`src/rtl/branch_target_buffer_pkg.sv`:
```
// rtl/branch_target_buffer_pkg.sv - shared CPU types for the branch target buffer
// Purpose: 2-bit direction counter encoding and the BTB entry layout.
// Ports:   none (package).
package branch_target_buffer_pkg;

  // Tag and target fields are sized for the widest supported PC; the BTB
  // zero-extends narrower values on write so compares stay exact.
  localparam int btb_max_width = 64;

  typedef logic [btb_max_width-1:0] btb_addr_t;

  typedef enum logic [1:0] {
    STRONG_NT = 2'd0,
    WEAK_NT   = 2'd1,
    WEAK_T    = 2'd2,
    STRONG_T  = 2'd3
  } ctr_e;

  typedef struct packed {
    logic      valid;
    btb_addr_t tag;
    btb_addr_t target;
    ctr_e      ctr;
  } btb_entry_t;

endpackage

```
`src/rtl/branch_target_buffer_sat_counter2.sv`:
```
// rtl/branch_target_buffer_sat_counter2.sv - 2-bit saturating direction counter next state
// Purpose: combinational next-state for one 2-bit branch direction counter.
// Ports:   state (current), taken (resolved direction),
//          force_strong_taken (unconditional jump), next_state (result).
module sat_counter2
  import branch_target_buffer_pkg::*;
(
  input  ctr_e state,
  input  logic taken,
  input  logic force_strong_taken,
  output ctr_e next_state
);

  always_comb begin
    next_state = state;
    if (force_strong_taken) begin
      next_state = STRONG_T;
    end else if (taken) begin
      if (state != STRONG_T) next_state = ctr_e'(state + 2'd1);
    end else begin
      if (state != STRONG_NT) next_state = ctr_e'(state - 2'd1);
    end
  end

endmodule

```
`src/rtl/branch_target_buffer.sv`:
```
// rtl/branch_target_buffer.sv - direct-mapped branch target buffer with 2-bit counters
// Purpose: zero-latency fetch prediction plus resolved-branch training.
// Ports:   clk_i, reset_i (sync, active-high);
//          fetch_pc_i -> predict_hit_o, predict_taken_o, predict_target_o;
//          update_valid_i, update_pc_i, update_taken_i, update_is_jump_i,
//          update_target_i (training); hit_count_o (wrapping hit counter).
module branch_target_buffer
  import branch_target_buffer_pkg::*;
#(
  parameter int width_p   = 32,
  parameter int entries_p = 16
) (
  input  logic               clk_i,
  input  logic               reset_i,
  input  logic [width_p-1:0] fetch_pc_i,
  output logic               predict_hit_o,
  output logic               predict_taken_o,
  output logic [width_p-1:0] predict_target_o,
  input  logic               update_valid_i,
  input  logic [width_p-1:0] update_pc_i,
  input  logic               update_taken_i,
  input  logic               update_is_jump_i,
  input  logic [width_p-1:0] update_target_i,
  output logic [31:0]        hit_count_o
);

  localparam int idx_w = $clog2(entries_p);
  localparam int tag_w = width_p - 2 - idx_w;

  btb_entry_t mem [entries_p];

  logic [idx_w-1:0] fetch_idx;
  logic [idx_w-1:0] upd_idx;
  logic [tag_w-1:0] fetch_tag;
  logic [tag_w-1:0] upd_tag;
  btb_entry_t       fetch_e;
  btb_entry_t       upd_e;
  logic             upd_hit;
  ctr_e             ctr_next;
  logic             unused_bits;

  assign fetch_idx = fetch_pc_i[2 +: idx_w];
  assign fetch_tag = fetch_pc_i[width_p-1 -: tag_w];
  assign upd_idx   = update_pc_i[2 +: idx_w];
  assign upd_tag   = update_pc_i[width_p-1 -: tag_w];

  // Both ports read the array before the edge, so a same-cycle update is
  // never visible to the lookup (no bypass).
  assign fetch_e = mem[fetch_idx];
  assign upd_e   = mem[upd_idx];

  assign predict_hit_o    = fetch_e.valid && (fetch_e.tag == btb_addr_t'(fetch_tag));
  assign predict_taken_o  = predict_hit_o && fetch_e.ctr[1];
  assign predict_target_o = predict_taken_o ? fetch_e.target[width_p-1:0]
                                            : fetch_pc_i + width_p'(4);

  assign upd_hit = upd_e.valid && (upd_e.tag == btb_addr_t'(upd_tag));

  // Byte-offset bits and the padded high target bits carry no information.
  assign unused_bits = ^{update_pc_i[1:0], fetch_e.target, upd_e.target};

  sat_counter2 u_sat_counter2 (
    .state              (upd_e.ctr),
    .taken              (update_taken_i),
    .force_strong_taken (update_is_jump_i),
    .next_state         (ctr_next)
  );

  always_ff @(posedge clk_i) begin
    if (reset_i) begin
      for (int i = 0; i < entries_p; i++) mem[i].valid <= 1'b0;
      hit_count_o <= '0;
    end else begin
      if (predict_hit_o) hit_count_o <= hit_count_o + 32'd1;
      if (update_valid_i) begin
        if (upd_hit) begin
          mem[upd_idx].ctr <= ctr_next;
          if (update_taken_i) mem[upd_idx].target <= btb_addr_t'(update_target_i);
        end else if (update_taken_i) begin
          // Taken miss allocates over any occupant; not-taken misses are dropped.
          mem[upd_idx].valid  <= 1'b1;
          mem[upd_idx].tag    <= btb_addr_t'(upd_tag);
          mem[upd_idx].target <= btb_addr_t'(update_target_i);
          mem[upd_idx].ctr    <= update_is_jump_i ? STRONG_T : WEAK_T;
        end
      end
    end
  end

endmodule

```
`config.mk`:
```
export PLATFORM = ihp-sg13g2
export DESIGN_NAME = branch_target_buffer
export DESIGN_NICKNAME = d
export VERILOG_FILES = /design/src/rtl/branch_target_buffer_pkg.sv /design/src/rtl/branch_target_buffer_sat_counter2.sv /design/src/rtl/branch_target_buffer.sv
export SDC_FILE = /design/constraint.sdc
export NUM_CORES = 1
export LEC_CHECK = 0
export BUFFER_PORTS_ARGS = -buffer_cell sg13g2_buf_4
export CORE_ASPECT_RATIO = 0.6
export CORE_UTILIZATION = 45
export CTS_CLUSTER_SIZE = 6
export DETAILED_ROUTE_END_ITERATION = 10
export PLACE_DENSITY = 0.65
export SLEW_MARGIN = 20
export SYNTH_ARGS = -nofsm -noshare
export SYNTH_HDL_FRONTEND = slang
export SYNTH_SLANG_ARGS = --single-unit
```
`constraint.sdc`:
```
create_clock -name clk_i -period 2.75 [get_ports clk_i]
set_input_delay 0.55 -clock clk_i [delete_from_list [all_inputs] [get_ports clk_i]]
set_output_delay 0.55 -clock clk_i [all_outputs]
set_load 0.005 [all_outputs]
```
After elaboration in Yosys (flattened, before gate mapping)
Memory sizes are Yosys's and may differ from the RTL's.
Index checks and enable logic that the tools add are counted.

storage, ports and cells
  bits in registers = 32
  memory bits (writable) = 976
  bits of input ports = 101
  output and inout port bits = 66
  memories kept = 1

memory list
  name  depth  width  rd ports  clocked after memory_dff  wr ports  RTL line                    source
  mem   16     61     2         0                         16        branch_target_buffer.sv:30  btb_entry_t mem [entries_p];

cells by class
  $add $sub $neg = 4
  eq/ne operators = 3
  mux-type cells = 26
  bitwise operators = 2
  reduce and logical (&&, ||, !) cells = 5

operator list
  operator                                                            number
  64-bit by 26-bit == test with 1-bit output                          2
  32-bit 2-to-1 mux                                                   2
  61-bit 2-to-1 mux                                                   1
  61-bit OR reduction                                                 1
  32-bit by 1-bit adder with 32-bit output, second input constant     1
  32-bit by 3-bit adder with 32-bit output, second input constant     1
  1-bit 2-to-1 mux                                                    16
  2-bit 2-to-1 mux                                                    5
  4-bit 2-to-1 mux                                                    2
  1-bit logical AND                                                   3
  2-bit by 1-bit adder with 2-bit output, second input constant       1
  2-bit != test, second input constant                                1
  1-bit OR                                                            2
  2-bit nonzero test                                                  1
  2-bit by 1-bit subtractor with 2-bit output, second input constant  1

Longest topological paths before layout
Gate-level depths: netlist of the first run.
An unclocked memory read counts as a cell.

  depth after elaboration = 10
  mapped depth = 17

By module
From an unflattened synthesis of the first run, not the netlist that was laid out.

second synthesis, totals
  cell total of the unflattened synthesis = 3921
  area total of the unflattened synthesis = 96783.8 µm²

modules (own cells, without submodules)
  module                instances  cells each  area each (µm²)  seq. area each (µm²)
  branch_target_buffer  1          3913        96713.2          49380.7
  sat_counter2          1          8           70.7             0.0

Worst setup path before layout of the first run
No wires, ideal clock.

  path type = input port to output port
  start point = input port fetch_pc_i[3]
  end point = output port predict_target_o[10]
  arrival time = 2.248 ns
  data required time = 2.200 ns
  slack = -0.048 ns
  stages on the path = 15
  buffers on the path = 6
  cells stage by stage = buf_8 > buf_16 > buf_8 > mux4_1 > mux4_1 > xor2_1 > nor4_1 > and4_1 > nand4_1 > buf_2 > inv_4 > nand2_2 > buf_4 > buf_8 > mux2_1

between the ends
  word-level cells in the longest chain between the ends = 5
  elaborated cells on any way between the ends = 6
  those cells by class = add/sub: 1; eq/ne: 1; mux: 1; reduce/logical: 2; memory: 1

RTL lines
  item                                        RTL line                    source
  start: declaration                          branch_target_buffer.sv:15  input logic [width_p-1:0] fetch_pc_i,
  memory read 16 x 61 bit                     n/a
  64-bit by 26-bit == test with 1-bit output  branch_target_buffer.sv:52  assign predict_hit_o = fetch_e.valid && (fetch_e.tag == btb_addr_t'(fetch_tag));
  1-bit logical AND                           branch_target_buffer.sv:52
  1-bit logical AND                           branch_target_buffer.sv:53  assign predict_taken_o = predict_hit_o && fetch_e.ctr[1];
  32-bit 2-to-1 mux (*)                       branch_target_buffer.sv:54  assign predict_target_o = predict_taken_o ? fetch_e.target[width_p-1:0]
  end: declaration                            branch_target_buffer.sv:18  output logic [width_p-1:0] predict_target_o,

Every way passes the cells marked *; elsewhere a longest branch is shown, timed or not.

Worst setup path after layout of the first run
  start point = input port fetch_pc_i[3]
  end point = output port predict_target_o[4]

Same word-level chain as after synthesis.

==> run metrics, run 1 <==
status complete, but fails checks; failing checks max-fanout violations, negative setup slack; clock latency on the worst-skew pair 440 ps; Worst Path Class, Setup in2out; die area 0.251 mm^2; post-layout min period 3310 ps; 1st-pass router iterations 5; total grt overflow 0; clock-pin slew on the worst setup and hold paths 20 ps; Internal 0.0367 W; antenna violations before repair 1; Seq/Total Area, Yosys 50.7%; final cycle utilization of the critical path 120%; clock share of power 38.6%; P_sw 0.00784 W; vias in the first global route 38000; Combinational Power Share 9.5%; dpl ws -761 ps; Slew Viols, Final 0; antenna viol nets, final 0; Inst Count DP 5340; DRT Metal2 WL 101 mm; footprint of the multi-input gates 0.0423 mm^2; Worst Hold Class in2reg; Final WS setup -557 ps; Via-to-Cell Ratio 6.24; Avg Cell Area, Syn 25.4 um^2; HPWL after detailed placement 179 mm; predominant post-synthesis flop cell dfrbpq_1; Port Buffer Count 164; core area 0.213 mm^2; Die Height 395 um; Fin Setup TNS -18130 ps; hold buffers post-CTS 0; drt initial violations 1713; synthesized area 0.0974 mm^2; Routed wire per std cell 41.0 um; CTS tree built; Pleak 6720 nW; drt total wl 229 mm; ranking of synthesized cells by area dfrbpq_1 51%, mux2_1 21%, mux4_1 14%; Synth warnings 1; Top delay family on crit path buffers and inverters; Peak VDD IR 0.00678 V; Metal4 routed WL 3.93 mm; fin util 57.2%; crit end category primary output; Worst Tran Pin Value 564 ps; Cell Pwr Density 365 mW/mm^2; CP cell instances buf_16, buf_16, mux4_1, mux2_1, xnor2_1, nand3_1, a221oi_1, buf_2, and4_1, nand4_1, buf_4, inv_4, nand2_2, buf_16, buf_16, mux2_1, buf_8; Mapped Cells 3834; fin nets 5672; via count 34800; CP peak stage delay 320 ps; initial core utilization 45.7%; most used cell, CP buf_16; first-pass GRT wire length 324 mm; final clock skew 26.8 ps; remaining routing DRC violations 0; Yosys reg bits 1008; Yosys cell types 37; CP max-delay cell mux4_1; final setup fails 34; CTS H-tree lvls 5; row count 94; sequential power share 51.9%; Layout area overhead 25.3%; max-cap violations 0; post-synth top area cell dfrbpq_1; RSZ-0062 raised after global routing true; top-area cell type share of the netlist area 50.7%; Worst EP required 2200 ps; wire length on Metal3 123 mm; sw frac 17.6%; fillers 10300; max-fanout violation count 1; clk root buf buf_16; GPL Wtd Cong 0.522; Longest Clk Path Bufs 4; hold_ws 302 ps; Rel. slew slack 77.5%; CP Buf/Inv Count 8; die width 636 um; Hold Fails Final Rpt 0; Storage cell area 0.0494 mm^2; max frequency 302 MHz; Num CTS Buffers 217; CP Launch Type primary input; tap cells 0; Max FO, Critical Path 6; Finished Layout Cells 5577; io pins 167; layout cell share with drive strength beyond 1 13.7%; Worst Path Arrival 2760 ps; antenna cells 0; Global Route Usage Sum 11.6%; CTS sink count 1008; largest net degree at the start of global routing 17
[layout by cell type (no fill, tap or decap), drive strengths merged, types with 29 or more instances in the layout]
| master | instances |
|---|---|
| a21oi | 124 |
| and2 | 44 |
| buf | 1190 |
| dfrbpq | 1008 |
| inv | 59 |
| mux2 | 1118 |
| mux4 | 363 |
| nand2 | 98 |
| nand2b | 29 |
| nand3 | 36 |
| nor2 | 97 |
| nor2b | 42 |
| nor3 | 57 |
| o21ai | 63 |
| tiehi | 1008 |
| xnor2 | 55 |
[power groups by stage]
stage | sequential, W | clock (W) | combinational, W
2_1_floorplan | 0.0229 | 0 | 0.00305
5_1_grt | 0.0233 | 0.0178 | 0.00452
3_5_place_dp | 0.0233 | 0 | 0.00414
4_1_cts | 0.0231 | 0.0172 | 0.00418
3_3_place_gp | 0.0232 | 0 | 0.00409
6_report | 0.0231 | 0.0172 | 0.00424
[cell usage after synthesis (15+ instances only)]
cell and count:
buf_4 39, dfrbpq_1 1008, xor2_1 22, nor2_1 96
buf_1 214, nor2b_1 42, a22oi_1 26, inv_1 58
buf_2 101, mux2_1 1118, xnor2_1 55, buf_8 98
nor3_1 57, a21oi_1 124, o21ai_1 63, and2_1 44
or2_1 18, nand2_1 97, mux4_1 363, nand3_1 36
and4_1 15, nand4_1 26, nand2b_1 29, nor4_1 19
[state kept, by name, indices dropped and copies added (netlist names)]
register     flops
hit_count_o     32
mem            976
[layout make-up]
type / count / share of cell area, %
repair buffers: 965 / 10.3
flip-flops and latches: 1008 / 40.5
multi-input cells: 2312 / 34.6
inverters: 59 / 0.269
tie cells: 1008 / 5.99
clock buffers: 225 / 8.36
[cells by family after synthesis]
family	synth area share, %
mux	35.0
flops	50.7
simple gates	4.90
buf+inv	5.92
compound gates	2.28
xor+xnor	1.15
other cells	0.00745
[final timing paths]
| path | start | to | slack (ps) | cells past startpoint |
|---|---|---|---|---|
| worst max-delay path | fetch_pc_i[3] | predict_target_o[4] | -560 | 17 |
| worst min-delay path | update_target_i[1] | mem[7][3] | 300 | 2 |
| worst max register to register | mem[9][49] | hit_count_o[21] | 100 | 15 |
| worst min register to register | mem[7][60] | mem[7][60] | 310 | 2 |
[per-layer routing]
metal | vias up | GRT usage [%] | share of wire [%]
Metal1 | 17800 | - | -
Metal2 | 16500 | 23.2 | 44
Metal3 | 519 | 22.6 | 54
Metal4 | 24 | 0.119 | 1.7
Metal5 | - | 0.166 | 0.41
[metrics by stage]
stage,instance area (um^2),total power [W]
floorplan,105000,0.0259
global placement,111000,0.0273
detailed placement,111000,0.0274
CTS,122000,0.0445
global route,122000,0.0456
finish,122000,0.0446
[what timing repair did]
item                                    4_1_cts  5_1_grt
setup buffers                                 7        8
pin swaps                                     5        6
endpoints found under the hold margin         0        0
resized for setup                            23       19
endpoints found under the setup margin       39      251
Note: power is estimated with default switching activity, not from simulation.
==> run 2, diff against run 1 <==
--- a/config.mk
+++ b/config.mk
@@ -6,11 +6,13 @@
 export NUM_CORES = 1
 export LEC_CHECK = 0
 export BUFFER_PORTS_ARGS = -buffer_cell sg13g2_buf_4
+export CELL_PAD_IN_SITES_DETAIL_PLACEMENT = 0
+export CELL_PAD_IN_SITES_GLOBAL_PLACEMENT = 1
 export CORE_ASPECT_RATIO = 0.6
 export CORE_UTILIZATION = 45
 export CTS_CLUSTER_SIZE = 6
 export DETAILED_ROUTE_END_ITERATION = 10
-export PLACE_DENSITY = 0.65
+export PLACE_DENSITY_LB_ADDON = 0.1
 export SLEW_MARGIN = 20
 export SYNTH_ARGS = -nofsm -noshare
 export SYNTH_HDL_FRONTEND = slang
==> run 2 against run 1 <==
Compared with the run above: the run still ends with max-fanout violations, negative setup slack unresolved; sequential share of layout area decreased by 0.31 points; die area unchanged; maximum frequency decreased by 2.1%; clock skew decreased by 4.6 ps; sequential power about the same; critical path type unchanged; non-clock buffer count increased by 47.
==> run metrics, run 2 (synthesis gave the netlist of run 1 again) <==
Max FO, Critical Path 8; Worst Hold Class in2reg; status complete, but fails checks; design area 0.123 mm^2; initial core utilization 45.7%; largest net degree at the start of global routing 17; Cell Pwr Density 362 mW/mm^2; Via-to-Cell Ratio 6.13; CTS tree built; clk root buf buf_16; Global Route Usage Sum 11.8%; drt total wl 233 mm; hold_ws 276 ps; Finished Layout Cells 5626; Worst Path Arrival 2830 ps; clock-pin slew on the worst setup and hold paths 20 ps; CTS H-tree lvls 5; max-fanout violation count 1; RSZ-0062 raised after global routing true; CTS sink count 1008; total grt overflow 0; Final WS setup -628 ps; Port Buffer Count 164; Slew Viols, Final 0; layout cell share with drive strength beyond 1 13.8%; via count 34500; Worst Path Class, Setup in2out; final cycle utilization of the critical path 123%; Rel. slew slack 81.5%; leading registers by flop count mem (976), hit_count_o (32); Worst EP required 2200 ps; Die Height 395 um; core area 0.213 mm^2; max frequency 296 MHz; max-cap violations 0; clock latency on the worst-skew pair 440 ps; fin nets 5719; antenna viol nets, final 0; most frequent cells in the layout 1117 x mux2_1, 1008 x tiehi, 1000 x dfrbpq_1, 496 x buf_1, 363 x mux4_1; Largest register FFs 976; Longest Clk Path Bufs 4; Inst Count DP 5373; area of placed instances 0.111 mm^2; row count 94; hold buffers post-CTS 0; Worst Hold Path Cells 2; 1st-pass router iterations 7; R2R depth 15; remaining routing DRC violations 0; CP Launch Type primary input; vias in the first global route 38400; Peak VDD IR 0.0112 V; antenna violations before repair 4; crit end category primary output; die width 636 um; Pleak 6630 nW; post-layout min period 3380 ps; Layout area overhead 26.3%; Hold Fails Final Rpt 0; failing checks max-fanout violations, negative setup slack; final clock skew 22.2 ps; first-pass GRT wire length 329 mm; Routed wire per std cell 41.3 um; Top reg by flops mem; Worst Tran Pin Value 464 ps; drt initial violations 1460; commonest non-fill, non-tap cell in the layout mux2_1; Power, Total 0.0446 W; final setup fails 36; die area 0.251 mm^2; Num CTS Buffers 217; io pins 167; GPL Wtd Cong 0.501; HPWL after detailed placement 182 mm; dpl ws -1220 ps; tap cells 0
[run 2: path summary, 6_finish.rpt]
kind | from | endpoint | slack (ps)
worst max-delay path | fetch_pc_i[4] | predict_target_o[7] | -630
worst min-delay path | reset_i | hit_count_o[3] | 280
worst max register to register | mem[6][47] | hit_count_o[14] | 220
worst min register to register | mem[3][60] | mem[3][60] | 300
[run 2: final cells by class]
type,instances,area [um^2]
fillers,10500,90200
flip-flops and latches,1008,49400
multi-input cells,2312,42400
repair buffers,1012,13400
clock buffers,225,10200
tie cells,1008,7320
inverters,59,328
diodes,2,10.9
[run 2: timing repair]
action,4_1_cts,5_1_grt
setup buffers,14,16
endpoints found under the setup margin,70,146
resized for setup,50,65
hold endpoints to repair,0,0
pin swaps,16,17
[run 2: report_power, final]
group / internal, W / switching [W]
sequential: 0.0223 / 0.000819
clock: 0.0119 / 0.00527
combinational: 0.00257 / 0.00172
total: 0.0367 / 0.00781
[run 2: worst max-delay path: stages]
cell and delay, ps:
buf_8 70, buf_16 80, buf_8 80, buf_16 80
buf_8 90, nand2b_1 110, nor2_2 60, nor4_2 270
o21ai_1 130, or4_1 190, a221oi_1 200, nand4_1 140
buf_2 120, inv_4 30, nand2_2 110, buf_16 120
buf_16 70, buf_16 70, mux2_1 140, buf_4 100
[run 2: per-layer routing]
metal   vias to the layer above  track usage, %  routed length [um]
Metal1                    17900               -                   -
Metal2                    16300            23.3              102000
Metal3                      344            23.5              127000
Metal4                       16           0.154                3000
Metal5                        -          0.0561                 415
[run 2: per-stage QoR]
| step | utilization [%] | TNS (ps) |
|---|---|---|
| after floorplan | - | -133 |
| after global placement | 52.3 | -271460 |
| after detailed placement | 52.3 | -266200 |
| after CTS | 57.4 | -19720 |
| after global routing | 57.7 | -24220 |
| final | 57.7 | -19840 |
==> run 3, diff against run 2 <==
--- a/config.mk
+++ b/config.mk
@@ -13,6 +13,7 @@
 export CTS_CLUSTER_SIZE = 6
 export DETAILED_ROUTE_END_ITERATION = 10
 export PLACE_DENSITY_LB_ADDON = 0.1
+export RECOVER_POWER = 100
 export SLEW_MARGIN = 20
 export SYNTH_ARGS = -nofsm -noshare
 export SYNTH_HDL_FRONTEND = slang
==> run 3 against run 2 <==
Compared with the run above: the flow still finishes with violations (max-fanout violations, negative setup slack); hold slack got worse by 0.51 ps; maximum frequency down 0.23%; clock power hardly changed; flip-flop and latch count is the same; sequential power about the same; combinational power barely moved; cell area decreased by 0.18%; via count about the same; wire length shrank 0.15%; cell count about the same; setup slack lost 7.7 ps; critical endpoint unchanged.
==> run metrics, run 3 (synthesis gave the netlist of run 1 again) <==
status complete, but fails checks; failing checks max-fanout violations, negative setup slack; Layout area overhead 26.1%; max-fanout violation count 1; first-pass GRT wire length 329 mm; max frequency 295 MHz; Worst Path Arrival 2840 ps; total grt overflow 0; Top delay family on crit path buffers and inverters; most frequent cells in the layout 1117 x mux2_1, 1008 x tiehi, 1000 x dfrbpq_1, 522 x buf_1, 363 x mux4_1; Reg-to-Reg End hit_count_o[14]; max-cap violations 0; antenna viol nets, final 0; remaining routing DRC violations 0; fin nets 5719; CP max-delay cell buf_1; CTS tree built; Fin Setup TNS -281370 ps; 1st-pass router iterations 5; CP peak stage delay 270 ps; Worst Hold Path Cells 2; Largest register FFs 976; Cell Pwr Density 363 mW/mm^2; final clock skew 22.7 ps; GPL Wtd Cong 0.501; Longest Clk Path Bufs 4; commonest non-fill, non-tap cell in the layout mux2_1; Routed wire per std cell 41.3 um; CTS sink count 1008; fin util 57.6%; Port Buffer Count 164; Finished Layout Cells 5625; io pins 167; final cycle utilization of the critical path 123%; clock latency on the worst-skew pair 440 ps; Final WS setup -635 ps; post-layout min period 3390 ps; CP cell instances buf_8, buf_8, buf_4, buf_1, mux4_1, mux2_1, mux2_1, a22oi_1, and4_1, nand4_1, buf_2, inv_4, nand2_2, buf_16, buf_16, buf_16, mux2_1, buf_4; layout cell share with drive strength beyond 1 12.9%; core area 0.213 mm^2; fillers 10500; Inst Count DP 5373; Pleak 6630 nW; HPWL after detailed placement 182 mm; leading registers by flop count mem (976), hit_count_o (32); Peak VDD IR 0.0112 V; tap cells 0; CP Buf/Inv Count 10; Worst Path Class, Setup in2out; via count 34500; Top reg by flops mem; Rel. slew slack 81.1%; crit end category primary output; Hold Fails Final Rpt 0; clock-pin slew on the worst setup and hold paths 20 ps; drt total wl 232 mm; Worst Hold Class in2reg; row count 94; clk root buf buf_16; Via-to-Cell Ratio 6.13; hold buffers post-CTS 0; R2R depth 13; r2r setup slk 210 ps; hold_sp reset_i; drt initial violations 1411; Num CTS Buffers 217; vias in the first global route 38400; Worst Tran Pin Value 473 ps; Die Height 395 um; worst r2r src mem[2][56]; final setup fails 760; CP Launch Type primary input; die area 0.251 mm^2; Hold EP hit_count_o[3]; largest net degree at the start of global routing 17; Global Route Usage Sum 11.8%; initial core utilization 45.7%; hold_ws 276 ps; dpl ws -1220 ps; RSZ-0062 raised after global routing true; antenna violations before repair 4; Worst EP required 2200 ps; Slew Viols, Final 0; CTS H-tree lvls 5; die width 636 um; Max FO, Critical Path 8
==> run 3: worst max-delay path by stage <==
stage | startpoint | to | slack (ps) | cells past startpoint
after floorplan | fetch_pc_i[3] | predict_target_o[31] | -8 | 15
after global placement | fetch_pc_i[2] | predict_target_o[21] | -1110 | 17
after detailed placement | fetch_pc_i[4] | predict_target_o[8] | -1220 | 19
after CTS | fetch_pc_i[3] | predict_target_o[14] | -620 | 19
after global routing | mem[6][47] | predict_target_o[7] | -760 | 17
final | fetch_pc_i[5] | predict_target_o[7] | -640 | 18
==> run 3: metrics by stage <==
| step | area, um^2 | power (W) |
|---|---|---|
| 2_1_floorplan | 105000 | 0.0259 |
| 3_3_place_gp | 111000 | 0.0274 |
| 3_5_place_dp | 111000 | 0.0274 |
| 4_1_cts | 122000 | 0.0446 |
| 5_1_grt | 123000 | 0.0457 |
| 6_report | 123000 | 0.0446 |
==> run 3: area by class of cell <==
class / instances / area (um^2) / share of cell area, %
Antenna cell: 1 / 5.44 / 0.00443
Timing Repair Buffer: 1012 / 13200 / 10.7
Inverter: 59 / 328 / 0.267
Clock buffer: 225 / 10200 / 8.31
Multi-Input combinational cell: 2312 / 42400 / 34.5
Sequential cell: 1008 / 49400 / 40.2
Tie cell: 1008 / 7320 / 5.96
==> run 3: per-layer routing <==
| layer | global-route usage [%] | routed length (um) |
|---|---|---|
| Metal2 | 23.3 | 101000 |
| Metal3 | 23.5 | 127000 |
| Metal4 | 0.154 | 3510 |
| Metal5 | 0.0561 | 326 |
==> run 3: where the power goes <==
part | total (W) | switching [W] | internal, W
combinational | 0.00428 | 0.00172 | 0.00256
sequential | 0.0231 | 0.000820 | 0.0223
clock | 0.0172 | 0.00527 | 0.0119
total | 0.0446 | 0.00781 | 0.0367
==> run 3: timing repair <==
action                     in CTS  in global routing
pin swaps                      16                 17
hold endpoints to repair        0                  0
setup buffers                  14                 16
setup endpoints to repair      70                146
resized for setup              50                 65
gates cloned                    0                  0
